[config.mk]
export PLATFORM = asap7
export DESIGN_NAME = if_id_fetch_queue
export DESIGN_NICKNAME = d
export VERILOG_FILES = /design/src/rtl/if_id_pkg.sv /design/src/rtl/if_id_queue_mem.sv /design/src/rtl/if_id_fetch_queue.sv
export SDC_FILE = /design/constraint.sdc
export NUM_CORES = 1
export LEC_CHECK = 0
export BUFFER_PORTS_ARGS = -buffer_cell BUFx4_ASAP7_75t_R
export CORE_ASPECT_RATIO = 1.4
export CORE_MARGIN = 2
export CORE_UTILIZATION = 30
export CORNER = BC
export DETAILED_ROUTE_END_ITERATION = 12
export HOLD_SLACK_MARGIN = 10.0
export PLACE_DENSITY = 0.53
export SLEW_MARGIN = 5
export SYNTH_ARGS = -nofsm -noshare
export SYNTH_HDL_FRONTEND = slang
export SYNTH_SLANG_ARGS = --single-unit
[constraint.sdc]
# times in ps, capacitances in fF
create_clock -name clk -period 250 [get_ports clk]
set_input_delay 75 -clock clk [delete_from_list [all_inputs] [get_ports clk]]
set_output_delay 75 -clock clk [all_outputs]
set_load 1 [all_outputs]
[src/rtl/if_id_pkg.sv]
// Shared types and defaults for the IF/ID fetch queue.
// Entries pair a fetched instruction with its PC+2.
package if_id_pkg;

  localparam int unsigned INSTR_W_DEF = 16;
  localparam int unsigned PC_W_DEF    = 16;

  localparam logic [INSTR_W_DEF-1:0] NOP_VAL_DEF = 16'hFFFF;

  typedef struct packed {
    logic [INSTR_W_DEF-1:0] instr;
    logic [PC_W_DEF-1:0]    pcplus2;
  } fetch_entry_t;

  localparam int unsigned FETCH_ENTRY_W = INSTR_W_DEF + PC_W_DEF;

  // Wrapping increment for pointers into a non-power-of-two ring.
  function automatic int unsigned wrap_inc(input int unsigned ptr, input int unsigned depth);
    return (ptr == depth - 1) ? 0 : ptr + 1;
  endfunction

endpackage

[src/rtl/if_id_queue_mem.sv]
// Circular storage for the fetch queue: array, wrapping pointers and occupancy count.
// Reads are combinational from the head entry; clear resets pointers and count.
module if_id_queue_mem
  import if_id_pkg::*;
#(
  parameter int unsigned DEPTH  = 4,
  parameter int unsigned DATA_W = FETCH_ENTRY_W,
  localparam int unsigned CNT_W = $clog2(DEPTH + 1),
  localparam int unsigned PTR_W = (DEPTH > 1) ? $clog2(DEPTH) : 1
) (
  input  logic              clk,
  input  logic              reset_n,
  input  logic              clear,
  input  logic              wr_en,
  input  logic              rd_en,
  input  logic [DATA_W-1:0] wr_data,
  output logic [DATA_W-1:0] rd_data,
  output logic [CNT_W-1:0]  count,
  output logic              full,
  output logic              empty
);

  logic [DATA_W-1:0] mem [DEPTH];
  logic [PTR_W-1:0]  wr_ptr_q, wr_ptr_d;
  logic [PTR_W-1:0]  rd_ptr_q, rd_ptr_d;
  logic [CNT_W-1:0]  count_q, count_d;

  assign full    = (count_q == CNT_W'(DEPTH));
  assign empty   = (count_q == '0);
  assign count   = count_q;
  assign rd_data = mem[rd_ptr_q];

  always_comb begin
    wr_ptr_d = wr_ptr_q;
    rd_ptr_d = rd_ptr_q;
    count_d  = count_q;
    if (clear) begin
      wr_ptr_d = '0;
      rd_ptr_d = '0;
      count_d  = '0;
    end else begin
      if (wr_en) wr_ptr_d = PTR_W'(wrap_inc(int'(wr_ptr_q), DEPTH));
      if (rd_en) rd_ptr_d = PTR_W'(wrap_inc(int'(rd_ptr_q), DEPTH));
      unique case ({wr_en, rd_en})
        2'b10:   count_d = count_q + 1'b1;
        2'b01:   count_d = count_q - 1'b1;
        default: count_d = count_q;
      endcase
    end
  end

  always_ff @(posedge clk or negedge reset_n) begin
    if (!reset_n) begin
      wr_ptr_q <= '0;
      rd_ptr_q <= '0;
      count_q  <= '0;
    end else begin
      wr_ptr_q <= wr_ptr_d;
      rd_ptr_q <= rd_ptr_d;
      count_q  <= count_d;
    end
  end

  // Storage needs no reset; contents are only read when count says they are valid.
  always_ff @(posedge clk) begin
    if (wr_en && !clear) mem[wr_ptr_q] <= wr_data;
  end

endmodule

[src/rtl/if_id_fetch_queue.sv]
// IF/ID fetch queue: DEPTH-entry FIFO behind a registered output stage, with
// single-cycle bypass when empty, flush, stall, and NOP bubbles on the output.
module if_id_fetch_queue
  import if_id_pkg::*;
#(
  parameter int unsigned         INSTR_W = INSTR_W_DEF,
  parameter int unsigned         PC_W    = PC_W_DEF,
  parameter int unsigned         DEPTH   = 4,
  parameter logic [INSTR_W-1:0]  NOP_VAL = {INSTR_W{1'b1}},
  localparam int unsigned        OCC_W   = $clog2(DEPTH + 2)
) (
  input  logic               clk,
  input  logic               reset_n,
  input  logic               in_valid,
  output logic               in_ready,
  input  logic [INSTR_W-1:0] instr_in,
  input  logic [PC_W-1:0]    pcplus2_in,
  input  logic               stall,
  input  logic               flush,
  output logic               out_valid,
  output logic [INSTR_W-1:0] instr_out,
  output logic [PC_W-1:0]    pcplus2_out,
  output logic [OCC_W-1:0]   occupancy
);

  localparam int unsigned DATA_W = INSTR_W + PC_W;
  localparam int unsigned CNT_W  = $clog2(DEPTH + 1);

  typedef struct packed {
    logic [INSTR_W-1:0] instr;
    logic [PC_W-1:0]    pcplus2;
  } entry_t;

  localparam entry_t NopEntry = '{instr: NOP_VAL, pcplus2: '0};

  entry_t            in_entry, head_entry;
  entry_t            out_q, out_d;
  logic              out_valid_q, out_valid_d;
  logic [DATA_W-1:0] rd_data;
  logic [CNT_W-1:0]  count;
  logic              full, empty;
  logic              push, consume, load, pop, bypass, wr_en;

  assign in_entry   = '{instr: instr_in, pcplus2: pcplus2_in};
  assign head_entry = entry_t'(rd_data);

  // in_ready depends only on registered count, never on stall or flush.
  assign in_ready = !full;
  assign push     = in_valid && in_ready;
  assign consume  = out_valid_q && !stall;
  assign load     = !out_valid_q || consume;
  assign pop      = !flush && load && !empty;
  assign bypass   = !flush && load && empty && push;
  assign wr_en    = !flush && push && !bypass;

  if_id_queue_mem #(
    .DEPTH  (DEPTH),
    .DATA_W (DATA_W)
  ) u_mem (
    .clk     (clk),
    .reset_n (reset_n),
    .clear   (flush),
    .wr_en   (wr_en),
    .rd_en   (pop),
    .wr_data (in_entry),
    .rd_data (rd_data),
    .count   (count),
    .full    (full),
    .empty   (empty)
  );

  always_comb begin
    out_valid_d = out_valid_q;
    out_d       = out_q;
    if (flush) begin
      out_valid_d = 1'b0;
      out_d       = NopEntry;
    end else if (load) begin
      if (!empty) begin
        out_valid_d = 1'b1;
        out_d       = head_entry;
      end else if (push) begin
        out_valid_d = 1'b1;
        out_d       = in_entry;
      end else begin
        out_valid_d = 1'b0;
        out_d       = NopEntry;
      end
    end
  end

  always_ff @(posedge clk or negedge reset_n) begin
    if (!reset_n) begin
      out_valid_q <= 1'b0;
      out_q       <= NopEntry;
    end else begin
      out_valid_q <= out_valid_d;
      out_q       <= out_d;
    end
  end

  assign out_valid   = out_valid_q;
  assign instr_out   = out_q.instr;
  assign pcplus2_out = out_q.pcplus2;
  assign occupancy   = OCC_W'(count) + OCC_W'(out_valid_q);

endmodule
# Word-level counts from Yosys, hierarchy flattened
# Memories as Yosys holds them, arrays and structs flattened.
# Index checks and enable logic that the tools add are counted.
# totals
regBits	40
ram_bits	128
inputBits	37
output_inout_bits	37
wordCells	56
mem_count	1
# op_classes
add_sub_neg	5
n_eq_ne	5
muxes	18
n_reduce_logical	21
# mem_list
name	depth	width	rd	rd_clocked_by_memory_dff	wr	line_no	rtl
u_mem.mem	4	32	1	0	1	if_id_queue_mem.sv:23	logic [DATA_W-1:0] mem [DEPTH];
# op_table
operator	count
$mux 32	4
$mux 2	6
$logic_and 1x1->1	9
$eq 2x2->1 const B	3
$logic_not 1->1	6
$mux 1	6
$pmux 3 s2	1
$reduce_bool 2->1	3
$add 2x1->2 const B	2
$add 3x1->3	1
$add 3x1->3 const B	1
$eq 3x3->1 const B	1
$logic_not 3->1	1
$mux 3	1
$reduce_bool 3->1	1
$sub 3x1->3 const B	1
$eq 2x1->1 const B	1
$logic_or 1x1->1	1

# Longest topological paths before layout
# Gate-level depths: netlist (run 1).
# logic_depth
depth_word	11
ltp_mapped	10
mapped_depth_nobuf	5

# Hierarchy
# Synthesis (run 1) repeated with hierarchy kept, for this count alone.
# hier_totals
hier_cells	944
hier_area_um2	122.166
# modules_own_cells
mod	n_inst	cells_per_inst	area_per_inst_um2	seq_area_each_um2
if_id_queue_mem	1	706	89.361	39.978
if_id_fetch_queue	1	238	32.805	12.510

# Worst setup path before layout (run 1)
# Ideal clock, no wire load.
# synth_path
kind	input -> register
start	in flush
end	reg out_q (netlist bit instr_out[0])
setup_time_ps	5.9
t_arrival_ps	248.2
required_ps	244.1
path_slack_ps	-4.1
path_stages	8
path_buffers	3
path_cell_list	BUFx2 -> INVx1 -> OAI21x1 -> OR2x2 -> BUFx2 -> BUFx2 -> OR4x1 -> OA211x2
# synth_via
elab_chain_len	1
elab_cells_between_ends	2
cone_classes	mux (1); reduce/logical (1)
# synth_lines
item	line_no	rtl
start: declaration	if_id_fetch_queue.sv:19	input logic flush,
$mux 32 / $reduce_bool 2->1 (equally long branches)	-	
end signal: assignment	if_id_fetch_queue.sv:95	out_q <= NopEntry;
end signal: assignment	if_id_fetch_queue.sv:98	out_q <= out_d;
end: declaration	if_id_fetch_queue.sv:37	entry_t out_q, out_d;
# Parallel ways exist; a longest one is shown, timed or not.
# A chain may end at the register's enable or synchronous reset.

# Worst setup path after layout (run 1)
# layout_path
start	reg u_mem.count_q[0], in the netlist u_mem.count[0]
end	out occupancy[2]
# layout_via
elab_chain_len	1
# layout_lines
item	line_no	rtl
start: declaration	if_id_queue_mem.sv:26	logic [CNT_W-1:0] count_q, count_d;
start signal: assignment	if_id_queue_mem.sv:60	count_q <= count_d;
$add 3x1->3	if_id_fetch_queue.sv:105	assign occupancy = OCC_W'(count) + OCC_W'(out_valid_q);
end: declaration	if_id_fetch_queue.sv:23	output logic [OCC_W-1:0] occupancy
# No other way between the ends.

==> reports/qor.yml, run 1 <==
ys_warn_count: 1
synthCells: 839
cts_made_buffers: 17
min_period_ps: 261
synth_area_um2: 115
skew_ps: 5.19
hp-class: "primary input to asynchronous set/reset pin"
dr.pass1.iters: 4
setup_viol: 3
grt_start_max_net_pins: 41
fp.dieW_um: 20.5
clock_sinks: 168
synthAdderAreaFrac: 0
finalSetupTns_ps: -24.5
slowest_delay_ps: 43
syn_to_final_growth_pct: 18.2
m4_usage: 0.0165
synth_seq_area_share: 0.458
cts_buffer_depth: 2
tightest_slew_ps: 104
final_layout_size_suffix_gt1_frac: 0.408
place_ws_ps: -4.43
grt.busiest_layer: "M2"
fin_nets: 990
vdd_drop_max_uv: 11600
multi_input_area_um2: 51.9
setup_slack_ps: -10.6
cp_data_required_time_ps: 175
violations: "setup timing"
endpoint_kind: "primary output"
clk_latency_ps: 60
synth.distinct_cells: 29
place_congestion: 0.523
htreeDepth: 4
synth_top_flop_cell: "DFFHQNx1"
dieArea_um2: 557
cts.reportedPaths.clkPinSlew_ps: 11
max_freq_mhz: 3840
synth-simple-area-share: 0.199
rows: 85
synth_comb_area_leader: "compound AO/OA/AOI/OAI gates"
critPathLaunchType: "register"
grt-ovfl-total: 0
grt_pass1_wl_um: 3820
track_usage: 0.0537
critical_path_class: "register to primary output"
synthArstFlopShare: 0.238
yosys.area_share.xor_xnor: 0.00420
cts_tree: "done"
synth_compound_area_frac: 0.248
io_pins: 74
route.detailed.drc: 0
powerDensity_mw_per_mm2: 27700
fin_crit_sh: 1.04
hold_slack_ps: 29.0
wl_per_cell_um: 2.19
grt_pass1_vias: 6939
use_m2: 0.118
hold_violations: 0
p_total_uw: 3750
drt_iter0_drc: 165
finalMaxSlewViolations: 0
fillers: 1806
arrival_ps: 186
core_um2: 377
seqCellArea_um2: 52.5
diodes: 0
die_y_um: 27.1
ys_ff_latch: 168
start_util: 0.304
avgSynthCellArea_um2: 0.137
drtAntennaViolNets: 0
max_cap_viol_count: 0
status: "complete, but fails checks"
crit_chain: "BUFx3 -> OR3x1 -> XOR2x2 -> BUFx6f"
drt_wl_total_um: 2490
portBuffers: 73
dpl.hpwl_um: 1650
root_buffer: "BUFx8"
power_leakage_uw: 0.0878
relSlewSlack: 0.675
grt_use_m3: 0.111
cp_max_fo: 4
grt_setup_unrepaired: "true"
cts_hold_buf: 0
route.vias.total: 7597
via_per_inst: 6.69
worst_path_max_delay_cell: "DFFASRHQNx1"
-- per-layer routing --
layer	vias up	wire, µm
M4	41	154
M5	0	71
M7	-	0
M3	284	1250
M6	0	0
M2	4267	1010
M1	3005	-
-- worst max-delay path: cells and delay by family, from the launching register on --
kind	cells	cell delay, ps
flops	1	43
buf+inv	2	32
xor+xnor	1	26
simple gates	1	24
-- cells in the final DEF, fill, tap and decap left out, drive strengths merged --
cell and n:
NAND2 183, BUF 144, OA21 129, DFFHQN 128
INV 99, OA211 63, DFFASRHQN 40, TIEHI 40
OR3 23, OAI21 22, AO21 19, OR2 18
AO222 16, OR4 14, AND3 8, OR5 4
AOI22 4, AND2 3, XOR2 2, NAND3 1
AND4 1, AOI221 1, AOI21 1, NOR2 1
XNOR2 1, CKINVDC 1
-- through the flow --
stage                     area, µm²  std cells   util
after CTS                       135       1131  0.358
after detailed placement        127       1095  0.336
after global placement          127       1095  0.336
final                           136       1136  0.360
after global routing            136       1136  0.360
after floorplan                 116        878      -
-- cell type report --
cell class,count,area share
repair buffers,121,0.0926
multi-input cells,514,0.383
clock inverters,9,0.00828
clock buffers,23,0.0496
well taps,170,0.0366
inverters,91,0.0297
flip-flops and latches,168,0.387
tie cells,40,0.0129
-- state kept, by name, summed over array words and instances (netlist names) --
| name | cells |
|---|---|
| u_mem.mem | 128 |
| instr_out | 16 |
| pcplus2_out | 16 |
| u_mem.count | 3 |
| u_mem.rd_ptr_q | 2 |
| u_mem.wr_ptr_q | 2 |
| out_valid | 1 |
-- repair_timing --
item / CTS / global route
endpoints found under the setup margin: 3 / 4
gates resized for setup: 7 / 3
setup buffers: 4 / 5
pin swaps: 2 / 0
-- synth_stat cells (8+ instances only) --
| cell type | instances | area (µm²) |
|---|---|---|
| AND3x1 | 8 | 0.700 |
| AO21x1 | 19 | 1.66 |
| AO222x2 | 16 | 2.80 |
| BUFx2 | 33 | 2.41 |
| BUFx3 | 15 | 1.31 |
| BUFx6f | 14 | 2.04 |
| DFFASRHQNx1 | 40 | 15.2 |
| DFFHQNx1 | 128 | 37.3 |
| INVx1 | 91 | 3.98 |
| NAND2x1 | 183 | 16.0 |
| OA211x2 | 63 | 7.35 |
| OA21x2 | 129 | 13.2 |
| OAI21x1 | 22 | 2.57 |
| OR2x2 | 18 | 1.57 |
| OR3x1 | 23 | 2.01 |
| OR4x1 | 14 | 1.43 |
-- path summary, 6_finish.rpt --
check | startpoint | to | slack, ps | depth (start not counted)
max reg2reg | u_mem.count[0] | instr_out[11] | 10 | 9
min | reset_n | pcplus2_out[3] | 29 | 1
max in group asynchronous | reset_n | instr_out[4] | 161 | 1
min in group clk | instr_in[6] | u_mem.mem[3][22] | 36 | 2
max | u_mem.count[0] | occupancy[2] | -11 | 4
min reg2reg | instr_out[2] | instr_out[2] | 40 | 1
-- logic make-up (layout without fill, tap and decap cells) --
kind of cell / after synthesis / count (layout)
other: 1 / 40
AOI/OAI and AO/OA: 255 / 255
buffers and inverters: 156 / 244
xor gates and xnor gates: 3 / 3
and+or+nand+nor: 256 / 256
DFF: 168 / 168
-- power breakdown --
group | total, µW | internal, µW | switching [µW]
sequential | 1520 | 1350 | 167
clock | 1270 | 794 | 480
combinational | 960 | 566 | 393
total | 3750 | 2710 | 1040
(Power assumes the default switching activity.)
==> inputs of run 2 (changes only) <==
CORE_MARGIN = default   (was 2)
PLACE_DENSITY = 0.52   (was 0.53)
clock period = 310 ps   (was 250 ps; I/O delays follow)
==> reports/qor.yml, run 2 (synthesis results as in run 1) <==
status: "finished, final reports clean"
cp_max_fo: 7
io_pins: 74
grt_pass1_vias: 6718
place_congestion: 0.515
via_per_inst: 6.78
postCtsSetupBuffers: 0
grt-ovfl-total: 0
wl_per_cell_um: 2.23
endpoint_kind: "primary output"
tightest_slew_ps: 164
cp-startpoint: "u_mem.count[0]"
post_cts_resized: 0
relSlewSlack: 0.488
top_register: "u_mem.mem"
cts_tree: "done"
clk_latency_ps: 62
fin_crit_sh: 0.951
start_util: 0.303
final_common_cell: "NAND2x1"
route.detailed.drc: 0
skew_ps: 5.25
core_um2: 378
grt_pass1_wl_um: 3760
clock_sinks: 168
placed_area_um2: 125
cts_hold_buf: 0
fp.dieW_um: 18.5
dpl.hpwl_um: 1540
vdd_drop_max_uv: 8060
track_usage: 0.0646
worstHoldStart: "instr_out[7]"
rows: 85
portBuffers: 73
powerDensity_mw_per_mm2: 22200
r2r-start: "u_mem.count[0]"
cp_data_required_time_ps: 217
min_period_ps: 295
layout_common_cells: "NAND2x1, OA21x2, DFFHQNx1, INVx1, BUFx4"
cts_buffer_depth: 2
hp-class: "register to register"
fin_area_um2: 132
dieArea_um2: 465
route.vias.total: 7503
largest_register_ffs: 128
critPathLaunchType: "register"
hold_violations: 0
multi_input_area_um2: 51.8
fillers: 1779
cts.reportedPaths.clkPinSlew_ps: 12
fin_nets: 961
dr.pass1.iters: 4
finalCoreUtilization: 0.349
diodes: 0
finalSetupTns_ps: 0
grt_start_max_net_pins: 74
drt_iter0_drc: 109
drt_wl_total_um: 2470
final_layout_size_suffix_gt1_frac: 0.384
setup_viol: 0
finalMaxSlewViolations: 0
arrival_ps: 202
fin_cells: 1106
htreeDepth: 4
root_buffer: "BUFx8"
grt_setup_unrepaired: "false"
power_leakage_uw: 0.0827
critical_path_class: "register to primary output"
drtAntennaViolNets: 0
die_y_um: 25.1
max_freq_mhz: 3390
max_cap_viol_count: 0
dp_cells: 1075
seqCellArea_um2: 52.5
cts_made_buffers: 17
syn_to_final_growth_pct: 15.0
==> run 2: cell count changes in the layout (fill, tap and decap cells not counted), moves of 3 or more <==
cell    delta
INVx4      +5
BUFx3     -23
INVx2      -3
INVx1      +3
BUFx6f     -8
==> run 2: path summary, 6_finish.rpt <==
kind	slack [ps]	cells after the start	end
max reg2reg	52	6	u_mem.mem[3][29]
min in group asynchronous	45	1	pcplus2_out[4]
min	39	1	instr_out[7]
min reg2reg	39	1	instr_out[7]
max in group asynchronous	206	1	instr_out[0]
max	15	4	occupancy[1]
==> run 2: final cells by class <==
type,count,area share
Clock buffer,20,0.0442
Timing Repair Buffer,92,0.0726
Multi-Input combinational cell,514,0.393
Inverter,91,0.0302
Tie cell,40,0.0133
Tap cell,170,0.0376
Sequential cell,168,0.398
Clock inverter,11,0.0113
==> run 2: power breakdown <==
group	switching (µW)	internal [µW]	leakage, µW
Clock	386	561	0.00668
Combinational	310	440	0.0540
Sequential	134	1090	0.0221
Total	831	2090	0.0827
==> run 2: through the flow <==
stage | setup slack [ps] | hold WS [ps] | total power (µW)
after global placement | 29.8 | 38.4 | 2000
after detailed placement | 29.6 | 38.8 | 2000
after CTS | 10.9 | 39.3 | 2940
after global routing | 6.45 | 40.8 | 3010
after floorplan | 37.9 | 37.2 | 1880
final | 15.2 | 39.1 | 2920
==> run 2: per-layer routing <==
metal / part of all wire / wire length (µm) / GRT usage
M4: 0.049 / 122 / 0.0163
M5: 0.030 / 75 / 0.0228
M7: 0 / 0 / 0
M2: 0.41 / 1010 / 0.143
M3: 0.51 / 1270 / 0.132
M6: 0 / 0 / 0
==> run 2: worst max-delay path, stage by stage (launching register included) <==
cell and delay [ps]:
DFFASRHQNx1 61, INVx1 30, AO21x1 19, AND2x2 14, BUFx4 17
